===== config.mk =====
export PLATFORM = ihp-sg13g2
export DESIGN_NAME = unified_mem_arbiter
export DESIGN_NICKNAME = d
export VERILOG_FILES = /design/src/rtl/unified_mem_arbiter.sv
export SDC_FILE = /design/constraint.sdc
export NUM_CORES = 1
export LEC_CHECK = 0
export ABC_CLOCK_PERIOD_IN_PS = 3400
export BUFFER_PORTS_ARGS = -buffer_cell sg13g2_buf_2
export CAP_MARGIN = 20
export CORE_ASPECT_RATIO = 0.9
export CORE_MARGIN = 24
export CORE_UTILIZATION = 45
export DETAILED_ROUTE_END_ITERATION = 7
export PLACE_DENSITY = 0.78
export SYNTH_ARGS = -nofsm -noshare
export SYNTH_HDL_FRONTEND = slang
export SYNTH_SLANG_ARGS = --single-unit

===== constraint.sdc =====
create_clock -name clk -period 3.4 [get_ports clk]
set_input_delay 0.68 -clock clk [delete_from_list [all_inputs] [get_ports clk]]
set_output_delay 0.68 -clock clk [all_outputs]
set_load 0.02 [all_outputs]

===== src/rtl/unified_mem_arbiter.sv =====
// rtl/unified_mem_arbiter.sv - fetch/data arbiter for a single-port unified memory
module unified_mem_arbiter #(
    parameter int DATA_WIDTH      = 32,
    parameter int MAX_DATA_STREAK = 4,
    parameter int TIMEOUT         = 16
) (
    input  logic                  clk,
    input  logic                  rst,
    input  logic                  if_req_i,
    input  logic [DATA_WIDTH-1:0] if_addr_i,
    output logic [DATA_WIDTH-1:0] if_rdata_o,
    output logic                  if_ack_o,
    input  logic                  dm_req_i,
    input  logic                  dm_we_i,
    input  logic                  dm_byte_i,
    input  logic [DATA_WIDTH-1:0] dm_addr_i,
    input  logic [DATA_WIDTH-1:0] dm_wdata_i,
    output logic [DATA_WIDTH-1:0] dm_rdata_o,
    output logic                  dm_ack_o,
    output logic                  mem_req_o,
    output logic                  mem_we_o,
    output logic                  mem_byte_o,
    output logic [DATA_WIDTH-1:0] mem_addr_o,
    output logic [DATA_WIDTH-1:0] mem_wdata_o,
    input  logic [DATA_WIDTH-1:0] mem_rdata_i,
    input  logic                  mem_ready_i,
    output logic                  grant_o,
    output logic                  err_o
);
    localparam int STREAK_W = $clog2(MAX_DATA_STREAK + 1);
    localparam int TCNT_W   = $clog2(TIMEOUT + 1);
    localparam logic [STREAK_W-1:0] STREAK_MAX = STREAK_W'(MAX_DATA_STREAK);
    localparam logic [TCNT_W-1:0]   TCNT_LAST  = TCNT_W'(TIMEOUT - 1);

    typedef enum logic [1:0] {
        S_IDLE = 2'd0,
        S_REQ  = 2'd1,
        S_WAIT = 2'd2,
        S_RESP = 2'd3
    } state_t;

    state_t              state;
    logic [STREAK_W-1:0] streak;
    logic [TCNT_W-1:0]   tcnt;
    logic                fetch_starved;

    // A waiting fetch that has watched MAX_DATA_STREAK data grants takes the next slot
    assign fetch_starved = if_req_i && (streak == STREAK_MAX);

    // Transaction FSM: arbitration, memory issue, completion and abort, all outputs registered
    always_ff @(posedge clk or posedge rst) begin
        if (rst) begin
            state       <= S_IDLE;
            streak      <= '0;
            tcnt        <= '0;
            grant_o     <= 1'b0;
            mem_req_o   <= 1'b0;
            mem_we_o    <= 1'b0;
            mem_byte_o  <= 1'b0;
            mem_addr_o  <= '0;
            mem_wdata_o <= '0;
            if_rdata_o  <= '0;
            dm_rdata_o  <= '0;
            if_ack_o    <= 1'b0;
            dm_ack_o    <= 1'b0;
            err_o       <= 1'b0;
        end else begin
            mem_req_o <= 1'b0;
            if_ack_o  <= 1'b0;
            dm_ack_o  <= 1'b0;
            err_o     <= 1'b0;
            case (state)
                S_IDLE: begin
                    if (dm_req_i && !fetch_starved) begin
                        grant_o     <= 1'b1;
                        mem_req_o   <= 1'b1;
                        mem_we_o    <= dm_we_i;
                        mem_byte_o  <= dm_byte_i;
                        mem_addr_o  <= dm_addr_i;
                        mem_wdata_o <= dm_wdata_i;
                        state       <= S_REQ;
                        // data cannot win here with streak at its cap while fetch waits
                        if (if_req_i) begin
                            streak <= streak + STREAK_W'(1);
                        end else begin
                            streak <= '0;
                        end
                    end else if (if_req_i) begin
                        grant_o     <= 1'b0;
                        mem_req_o   <= 1'b1;
                        mem_we_o    <= 1'b0;
                        mem_byte_o  <= 1'b0;
                        mem_addr_o  <= if_addr_i;
                        mem_wdata_o <= '0;
                        state       <= S_REQ;
                        streak      <= '0;
                    end else begin
                        streak <= '0;
                    end
                end
                S_REQ: begin
                    tcnt  <= '0;
                    state <= S_WAIT;
                end
                S_WAIT: begin
                    if (mem_ready_i) begin
                        if (!mem_we_o) begin
                            if (grant_o) dm_rdata_o <= mem_rdata_i;
                            else         if_rdata_o <= mem_rdata_i;
                        end
                        if (grant_o) dm_ack_o <= 1'b1;
                        else         if_ack_o <= 1'b1;
                        state <= S_RESP;
                    end else if (tcnt == TCNT_LAST) begin
                        // abort: a read that never completed returns zero
                        if (!mem_we_o) begin
                            if (grant_o) dm_rdata_o <= '0;
                            else         if_rdata_o <= '0;
                        end
                        if (grant_o) dm_ack_o <= 1'b1;
                        else         if_ack_o <= 1'b1;
                        err_o <= 1'b1;
                        state <= S_RESP;
                    end else begin
                        tcnt <= tcnt + TCNT_W'(1);
                    end
                end
                S_RESP: begin
                    state <= S_IDLE;
                end
                default: begin
                    state <= S_IDLE;
                end
            endcase
        end
    end
endmodule


==> metrics.md, run 1 <==
| Metric | Value |
|---|---|
| Reg2reg start | streak[0] |
| Slew @ Worst Pin | ~0.42 ns |
| Initial antenna violation count | 0 |
| Synth Register Bits | 145 |
| Share of cells above drive strength 1 | 0.360 |
| CP startpoint | if_req_i |
| Setup-failing EPs final | 0 |
| Mux contribution to synthesized area | 0.101 |
| Share of the synthesized area in the top cell type | 0.617 |
| Post-cts repair resize count | 0 |
| Worst Path Max Fanout | 8 |
| Initial core utilization | 0.464 |
| Vias/cell | ~5.5 |
| Largest net degree at the start of global routing | 17 |
| Post-synth top area cell | dfrbpq_1 |
| Compound-Gate Fraction of Synth Area | 0.114 |
| Max Transition Viols Final | 0 |
| Layout Nets | 1021 |
| Non-filler cells, final | 899 |
| Area share of xor/xnor cells in the synthesized design | 0 |
| Worst VDD drop | 4.00 mV |
| CTS Hold Buffers Added | 0 |
| CTS max path bufs | 3 |
| RSZ-0062 raised after global routing | no |
| HPWL Detailed | 22.3 mm |
| Clock-pin slew on the worst setup and hold paths | 0.02 ns |
| Number of diodes | 0 |
| Max Used Layer | Metal4 |
| Full die area | 0.0433 mm^2 |
| CP max stage delay | roughly 0.35 ns |
| Post-synthesis simple-gate area fraction | 0.108 |
| Die Ht | 200 um |
| Worst EP required | 3.63 ns |
| Yosys cell types | 27 |
| Worst Hold Class | reg -> reg |
| Count of input and output buffers | 269 |
| Relative slew slack | 0.834 |
| # IOs | 270 |
| DRT Metal2 WL | 13.8 mm |
| Area taken by multi-input logic gates | between 0.003 and 0.004 mm^2 |
| Top post-synthesis cells by area | dfrbpq_1, mux2_1, a21o_1 |
| Leakage power | 711 nW |
| Arrival time of the worst setup path | a little over 2 ns |
| Post-CTS Setup Bufs | 0 |
| Total GRT Usage | 0.0834 |
| Outcome | finished, violations left |
| Worst Path Class, Setup | in -> reg |
| Mapped Area | 0.0115 mm^2 |
| TNS Setup | 0 ns |
| Worst setup EP type | register |
| GPL Wtd Cong | about 0.60 |
| Max_cap viols | 0 |
| Setup crit start kind | primary input |
| Metal3 wire len | around 13 mm |
| Initial DRC count | 143 |
| Final Critical Period | 1.82 ns |
| DRC Markers | 0 |
| First-pass DRT Iterations | 4 |
| Core box area | 0.0248 mm^2 |
| Avg Cell Area, Syn | 21.5 um^2 |
| Clk Latency, worst-skew pair | between 0.3 and 0.4 ns |
| Clk_skew | 0.0120 ns |
| Vias in the first global route | 5466 |
| Placed instance count | 835 |
| Final antenna-violating net count | 0 |
| Post-Syn Nets | between 600 and 700 |
| Register area | 0.00710 mm^2 |
| Highest-count cells in the layout ignoring fill and taps | buf_2, dfrbpq_1, and2_1 |
| Max Clk Rate | 551 MHz |
| Power Dens Cells | 486 mW/mm^2 |
| CTS tree | done |
| Fillcell total | 1211 |
| Cells after Synth | approximately 540 |
| TritonCTS Sinks | 145 |
| Num rows | 39 |
| Pins over their fanout limit | 1 |
| Crit-path most repeated cell | buf_1 |
| Final hold vios | 0 |
| Synth warn | 1 |
| Num tapcells | 0 |
| Fin crit share | 0.534 |
| Worst hold start | mem_wdata_o[3] |
| Clock root cell | buf_8 |
| Htree depth | 5 |
| DR WL Metal4 | 213 um |
| Largest family of logic cells by synthesized area | compound AO/OA/AOI/OAI gates |
| Failing checks | max-fanout violations |
| Area delta synth->final | 34.5% |
| First-pass GRT wire length | between 40 and 50 mm |
| Slowest stage cell on the critical path | o21ai_1 |
| Top FF cell, synth | dfrbpq_1 |
| Total Wirelength | 27.5 mm |
| Routed wire per std cell | 30.6 um |
| Total grt overflow | 0 |
| Sequential element share of the synthesized area | 0.617 |
| Cts bufs inserted | 49 |
| Crit path cell chain | buf_2 > nand2_1 > o21ai_1 > or3_2 > buf_1 > buf_1 > buf_1 > o21ai_1 |
| Die width | 217 um |
| DR vias | 4905 |
| Most common cell after layout, fill and taps aside | buf_2 |
## report_power, final
part           switching (mW)  total, mW  internal, mW
clock network           0.600       2.01          1.41
registers               0.251       3.60          3.34
logic                    1.06       1.93         0.866
total                    1.91       7.53          5.62
## metal layers
layer,vias up,track usage
Metal5,-,0
Metal4,0,0
Metal3,52,0.146
Metal2,2227,0.192
Metal1,2626,-
## kinds of logic (layout without fill, tap and decap cells)
kind of cell | after synthesis | count (layout)
buf+inv | 70 | 432
compound gates | 117 | 117
mux | 64 | 64
flops | 145 | 145
simple gates | 141 | 141
## cell type report
class,count,share of cell area
Sequential cell,145,0.458
Multi-Input combinational cell,322,0.240
Timing Repair Buffer,329,0.186
Clock buffer,49,0.0971
Inverter,39,0.0138
Clock inverter,15,0.00527
## final timing paths
path	endpoint	slack, ns	depth (start not counted)
max	mem_wdata_o[13]	1.58	8
max in group asynchronous	mem_addr_o[6]	1.92	6
max reg2reg	mem_wdata_o[13]	1.70	7
min in group asynchronous	if_rdata_o[5]	0.65	2
min reg2reg	mem_wdata_o[3]	0.28	2
min	mem_wdata_o[3]	0.28	2
## cell usage after synthesis (2+ instances only)
cell,count
nor4_2,2
and2_1,70
nor2b_1,2
buf_16,2
buf_1,3
mux2_1,64
inv_1,38
nand2b_1,4
nor3_1,5
and3_1,2
buf_8,7
dfrbpq_1,145
o21ai_1,45
a221oi_1,4
nor2_1,4
buf_2,13
a21o_1,64
nand2_1,45
a21oi_1,4
buf_4,6
nand3b_1,2
## critical path, delay by kind of cell
kind                   cells  cell delay, ns
buffers and inverters      4            0.61
AOI/OAI and AO/OA          2            0.45
and+or+nand+nor            2            0.30
## sequential cells by signal (all words and copies together), names as in the netlist, 2 cells and up
| register | cells |
|---|---|
| dm_rdata_o | 32 |
| if_rdata_o | 32 |
| mem_addr_o | 32 |
| mem_wdata_o | 32 |
| state | 2 |
| streak | 3 |
| tcnt | 5 |
## through the flow
stage                     setup slack [ns]  cell area (um^2)  hold WS [ns]  power (mW)  utilization
after floorplan                     0.0395             11500         0.266        4.80            -
after global placement                1.30             13900         0.271        5.52        0.560
after detailed placement              1.22             13900         0.276        5.57        0.560
after CTS                             1.60             15500         0.283        7.58        0.624
after global routing                  1.47             15500         0.300        7.85        0.624
final                                 1.58             15500         0.282        7.53        0.624
Note: power is estimated with default switching activity, not from simulation.
==> inputs of run 2 (changes only) <==
--- a/config.mk
+++ b/config.mk
@@ -5,7 +5,7 @@
 export SDC_FILE = /design/constraint.sdc
 export NUM_CORES = 1
 export LEC_CHECK = 0
-export ABC_CLOCK_PERIOD_IN_PS = 3400
+export ABC_CLOCK_PERIOD_IN_PS = 1500
 export BUFFER_PORTS_ARGS = -buffer_cell sg13g2_buf_2
 export CAP_MARGIN = 20
 export CORE_ASPECT_RATIO = 0.9
==> constraint.sdc (replaced) <==
create_clock -name clk -period 1.5 [get_ports clk]
set_input_delay 0.3 -clock clk [delete_from_list [all_inputs] [get_ports clk]]
set_output_delay 0.3 -clock clk [all_outputs]
set_load 0.02 [all_outputs]
==> run 2 against run 1 <==
Non-clock buffer count increased by 16. Global-route usage increased by 0.24 points. First-iteration DRC count increased by 17%. Die area unchanged. Via count increased by 1.3%. Largest power group unchanged. Critical endpoint is now if_rdata_o[31]. Sequential share of layout area decreased by 0.54 points. Cell count increased by 1.8%. The run still ends with max-fanout violations unresolved. Largest cell class unchanged. Highest routed layer unchanged. Total power increased by 130%. Setup slack got worse by 1.4 ns.
==> metrics.md, run 2 (synthesis results as in run 1) <==
| Metric | Value |
|---|---|
| Htree depth | 5 |
| Layout Nets | between 1000 and 1500 |
| HPWL Detailed | 22.7 mm |
| Worst Path Max Fanout | 8 |
| Worst EP required | 1.76 ns |
| Die width | 217 um |
| Max Transition Viols Final | 0 |
| Num tapcells | 0 |
| Clk Latency, worst-skew pair | 0.38 ns |
| First-pass GRT wire length | 41.2 mm |
| Core box area | 0.0248 mm^2 |
| GPL Wtd Cong | 0.619 |
| DRC Markers | 0 |
| CTS Hold Buffers Added | 0 |
| Crit path cell chain | nand3b_1 > o21ai_1 > nand2_1 > buf_1 > a21o_1 |
| Initial DRC count | approximately 170 |
| CTS tree | done |
| Final Critical Period | 1.30 ns |
| R2r endpoint | if_rdata_o[31] |
| Count of input and output buffers | 269 |
| Worst Hold Class | in -> reg |
| Reg2Reg Depth | 5 |
| Total grt overflow | 0 |
| Setup crit start kind | register |
| CP max stage delay | 0.26 ns |
| Area delta synth->final | 36.1% |
| Cts bufs inserted | 49 |
| DR vias | just under 5000 |
| Outcome | finished, violations left |
| Fin crit share | 0.869 |
| Final Worst Setup Slack | 0.196 ns |
| Clock-pin slew on the worst setup and hold paths | 0.03 ns |
| Hold depth | 3 |
| Crit path to | if_rdata_o[31] |
| Pins over their fanout limit | 1 |
| Dpl ws | roughly 0.13 ns |
| Vias/cell | 5.43 |
| Most common cell after layout, fill and taps aside | buf_2 |
| Total GRT Usage | 0.0858 |
| TritonCTS Sinks | 145 |
| Worst setup EP type | register |
| Clock root cell | buf_8 |
| Leakage power | 710 nW |
| Share of cells above drive strength 1 | 0.377 |
| Worst VDD drop | 18.4 mV |
| CP startpoint | tcnt[3] |
| # IOs | 270 |
| Post-CTS Setup Bufs | 0 |
| TNS Setup | 0 ns |
| Slew @ Worst Pin | 0.361 ns |
| Layout Utilization | 0.631 |
| Slowest stage cell on the critical path | nand2_1 |
| Total Wirelength | 28.0 mm |
| Post-cts repair resize count | 0 |
| Clk_skew | 0.00998 ns |
| Reg2reg setup slack | around 0.2 ns |
| Routed wire per std cell | 30.6 um |
| Initial core utilization | 0.464 |
| Final antenna-violating net count | 0 |
| Power Dens Cells | 1100 mW/mm^2 |
| RSZ-0062 raised after global routing | no |
| Max_cap viols | 0 |
| Largest net degree at the start of global routing | 17 |
| Worst Path Class, Setup | reg -> reg |
| Vias in the first global route | 5556 |
| Final hold vios | 0 |
| Setup-failing EPs final | 0 |
| Number of diodes | 0 |
| Relative slew slack | 0.856 |
| Num rows | 39 |
| Hold_ws | just over 0.1 ns |
| Initial antenna violation count | 0 |
| Max Clk Rate | 767 MHz |
| Failing checks | max-fanout violations |
| CTS max path bufs | 3 |
| Reg2reg start | tcnt[3] |
| Die Ht | 200 um |
| First-pass DRT Iterations | 4 |
| Full die area | 0.0433 mm^2 |
| Arrival time of the worst setup path | around 1.6 ns |
| Highest-count cells in the layout ignoring fill and taps | buf_2, dfrbpq_1, and2_1 |
run 2: changes by cell type in the layout (fill, tap and decap cells not counted):
cell | previous run | this run
buf_2 | 269 | 286
buf_4 | 0 | 2
buf_1 | 60 | 56
buf_8 | 33 | 34
inv_4 | 0 | 1
inv_1 | 53 | 52
run 2: area by class of cell:
| class | count | area [um^2] |
|---|---|---|
| sequential | 145 | 7100 |
| multi-input combinational | 322 | 3720 |
| fill | 1189 | 9160 |
| inverter | 39 | 220 |
| clock buffer | 49 | 1500 |
| clock inverter | 15 | 81.6 |
| timing repair buffer | 345 | 3050 |
run 2: worst max-delay path, delay by kind of cell (launching register included):
kind	cells	cell delay, ns
and+or+nand+nor	2	0.42
AOI/OAI and AO/OA	2	0.34
DFF	1	0.22
buffers and inverters	1	0.22
run 2: how the worst min path moves through the flow:
stage | end | start
after floorplan | tcnt[4] | tcnt[4]
after CTS | mem_wdata_o[22] | dm_wdata_i[22]
final | mem_wdata_o[22] | dm_wdata_i[22]
after global routing | mem_wdata_o[23] | dm_wdata_i[23]
after detailed placement | mem_wdata_o[3] | mem_wdata_o[3]
after global placement | mem_wdata_o[11] | mem_wdata_o[11]
run 2: metrics by stage:
stage,power (mW),instance area (um^2),cells
6_report,17.2,15700,915
5_1_grt,17.9,15700,915
4_1_cts,17.3,15700,915
3_5_place_dp,12.7,14100,851
3_3_place_gp,12.6,14100,851
2_1_floorplan,10.8,11500,537
run 2: power breakdown:
group	total (mW)	internal (mW)	switching (mW)
clock network	4.56	3.19	1.37
registers	8.17	7.58	0.584
logic	4.45	2.01	2.43
total	17.2	12.8	4.39
run 2: layer usage:
metal	global-route usage	vias up	wire, um	share of wire
Metal5	0	-	0	0
Metal4	0.000310	0	150	0.0054
Metal3	0.149	40	13500	0.48
Metal2	0.200	2268	14400	0.51
Metal1	-	2661	-	-
==> inputs of run 3 (changes only) <==
--- a/config.mk
+++ b/config.mk
@@ -5,12 +5,13 @@
 export SDC_FILE = /design/constraint.sdc
 export NUM_CORES = 1
 export LEC_CHECK = 0
-export ABC_CLOCK_PERIOD_IN_PS = 1500
+export ABC_AREA = 1
+export ABC_CLOCK_PERIOD_IN_PS = 1100
 export BUFFER_PORTS_ARGS = -buffer_cell sg13g2_buf_2
 export CAP_MARGIN = 20
 export CORE_ASPECT_RATIO = 0.9
 export CORE_MARGIN = 24
-export CORE_UTILIZATION = 45
+export CORE_UTILIZATION = 46
 export DETAILED_ROUTE_END_ITERATION = 7
 export PLACE_DENSITY = 0.78
 export SYNTH_ARGS = -nofsm -noshare
==> constraint.sdc (replaced) <==
create_clock -name clk -period 1.1 [get_ports clk]
set_input_delay 0.22 -clock clk [delete_from_list [all_inputs] [get_ports clk]]
set_output_delay 0.22 -clock clk [all_outputs]
set_load 0.02 [all_outputs]
==> run 3 against run 2 <==
The run ends with max-fanout violations, negative setup slack unresolved. Fmax up 10%. Sequential cell count unchanged. First-iteration DRC count rose to 2.7 times the previous value. Total power up 50%. Largest cell class unchanged.
==> metrics.md, run 3 <==
| Metric | Value |
|---|---|
| Commonest cells post-synth | nand2_1, dfrbpq_1, inv_1, nand4_1, nand2_2 |
| Synth Register Bits | 145 |
| # IOs | between 200 and 300 |
| Hold_ws | 0.0265 ns |
| Num tapcells | 0 |
| Slew @ Worst Pin | 0.237 ns |
| Post-synth top area cell | dfrbpq_1 |
| Worst Path Max Fanout | 5 |
| Leakage power | 682 nW |
| Setup-failing EPs final | 64 |
| Vias/cell | 5.55 |
| Worst VDD drop | 28.1 mV |
| Highest-count cells in the layout ignoring fill and taps | buf_2, nand2_1, dfrbpq_1 |
| Clock-pin slew on the worst setup and hold paths | approximately 0.03 ns |
| Area delta synth->final | 43.0% |
| Non-filler cells, final | 1182 |
| Yosys cell types | 22 |
| Power Dens Cells | 1440 mW/mm^2 |
| Count leader, synth | nand2_1 |
| Dpl ws | -0.0363 ns |
| HPWL Detailed | 26.7 mm |
| RSZ-0062 raised after global routing | yes |
| Outcome | finished, violations left |
| Num rows | 40 |
| Number of diodes | 0 |
| Largest net degree at the start of global routing | 17 |
| Pins over their fanout limit | 1 |
| GPL Wtd Cong | 0.522 |
| DRT Metal2 WL | 19.1 mm |
| Worst Path Class, Setup | reg -> reg |
| Relative slew slack | 0.905 |
| TritonCTS Sinks | between 100 and 150 |
| Layout Nets | between 1000 and 1500 |
| Count of input and output buffers | roughly 270 |
| Vias in the first global route | 6799 |
| First-pass GRT wire length | approximately 50 mm |
| Arrival time of the worst setup path | 1.42 ns |
| Worst setup EP type | register |
| Initial core utilization | 0.475 |
| DR vias | 6565 |
| Total grt overflow | 0 |
| Cts bufs inserted | ~50 |
| Avg Cell Area, Syn | around 17 um^2 |
| Failing checks | max-fanout violations, negative setup slack |
| Die Ht | 204 um |
| Share of the synthesized area in the top cell type | 0.571 |
| Cells after Synth | roughly 750 |
| Clock root cell | buf_8 |
| Final Worst Setup Slack | -0.0825 ns |
| DR WL Metal4 | 1.26 mm |
| Worst EP required | 1.34 ns |
| Share of cells above drive strength 1 | 0.422 |
| Setup crit start kind | register |
| Mapped Area | 0.0124 mm^2 |
| Die width | 221 um |
| Sequential element share of the synthesized area | 0.571 |
| Slowest stage cell on the critical path | dfrbpq_2 |
| Total GRT Usage | 0.0971 |
| Routed wire per std cell | between 20 and 30 um |
| Post-Syn Nets | 884 |
| Fin crit share | 1.07 |
| Total Wirelength | 33.6 mm |
| Most common cell after layout, fill and taps aside | buf_2 |
| Synth warn | 1 |
| First-pass DRT Iterations | 4 |
| CTS Hold Buffers Added | 0 |
| Crit path cell chain | nand2_2 > nor3_2 > nand3_1 > nand2_2 > buf_2 > buf_8 > buf_8 > nand4_1 > nand2_1 |
| Top post-synthesis cells by area | dfrbpq_1, nand2_1, nand4_1 |
| DRC Markers | 0 |
| Core box area | 0.0262 mm^2 |
| CP max stage delay | 0.19 ns |
| Layout Utilization | 0.679 |
| CTS max path bufs | 3 |
| Fillcell total | 1244 |
| Final Critical Period | 1.18 ns |
| Final antenna-violating net count | 0 |
| Clk_skew | 0.00642 ns |
| Htree depth | 5 |
| Clk Latency, worst-skew pair | 0.37 ns |
| Max Transition Viols Final | 0 |
| Initial DRC count | 447 |
| Top FF cell, synth | dfrbpq_1 |
| Max_cap viols | 0 |
| Worst Hold Class | in -> reg |
| Initial antenna violation count | 0 |
| Metal3 wire len | 13.2 mm |
| Final hold vios | 0 |
| Max Clk Rate | 846 MHz |
| Full die area | 0.0451 mm^2 |
| Placed instance count | 1104 |
| CTS tree | done |
run 3: cell types whose count changed in the layout (fill, tap and decap cells not counted), moves of 35 or more:
cell / before / now
a21o_1: 64 / 0
a21oi_1: 4 / 39
and2_1: 70 / 0
inv_1: 52 / 122
mux2_1: 64 / 0
nand2_1: 45 / 155
nand2_2: 0 / 82
nand4_1: 0 / 64
run 3: final timing paths:
path	startpoint	end	slack (ns)	depth (start not counted)
min in group asynchronous	rst	mem_addr_o[4]	0.20	3
max in group asynchronous	rst	mem_wdata_o[6]	0.58	4
hold reg to reg	dm_rdata_o[2]	dm_rdata_o[2]	0.28	2
setup / recovery	tcnt[0]	dm_rdata_o[25]	-0.08	9
hold / removal	dm_addr_i[12]	mem_addr_o[12]	0.03	3
setup reg to reg	tcnt[0]	dm_rdata_o[25]	-0.08	9
run 3: repair_timing:
item / in CTS / in global routing
hold endpoints to repair: 0 / 0
setup buffers: 9 / 14
endpoints found under the setup margin: 66 / 110
gates resized for setup: 19 / 60
pin swaps: 3 / 14
run 3: where the power goes:
group	internal, mW	switching, mW
sequential	10.5	0.977
combinational	3.40	4.53
clock	4.35	1.89
total	18.3	7.40
run 3: kinds of logic (layout without fill, tap and decap cells):
logic type      count (synthesis)  in the layout  share of synthesized area
simple gates                  326            326                      0.231
buf+inv                       166            599                      0.111
flops                         145            145                      0.571
compound gates                111            111                     0.0856
xor+xnor                        1              1                    0.00117
run 3: routing by layer:
metal   share of wire  up-vias  global-route usage
Metal4          0.037        3             0.00357
Metal2           0.57     2980               0.256
Metal3           0.39      185               0.141
Metal5        0.00074        -                   0
Metal1              -     3397                   -
run 3: worst max-delay path, delay by kind of cell (launching register included):
| kind | cells | cell delay (ns) |
|---|---|---|
| simple gates | 6 | 0.61 |
| flops | 1 | 0.19 |
| buf+inv | 3 | 0.26 |
run 3: final cells by class:
| cell class | instances | area (um^2) | area share |
|---|---|---|---|
| clock inverter | 15 | 81.6 | 0.00459 |
| clock buffer | 49 | 1500 | 0.0846 |
| sequential | 145 | 7110 | 0.400 |
| multi-input combinational | 438 | 4050 | 0.228 |
| timing repair buffer | 424 | 4430 | 0.249 |
| inverter | 111 | 615 | 0.0346 |
run 3: per-stage QoR:
stage          power, mW  area (um^2)  TNS (ns)
4_1_cts             25.4        17400    -0.547
3_5_place_dp        19.0        15600    -0.528
6_report            25.7        17800     -1.86
3_3_place_gp        18.8        15600    -0.456
2_1_floorplan       15.4        12400         0
5_1_grt             26.9        17800     -9.33
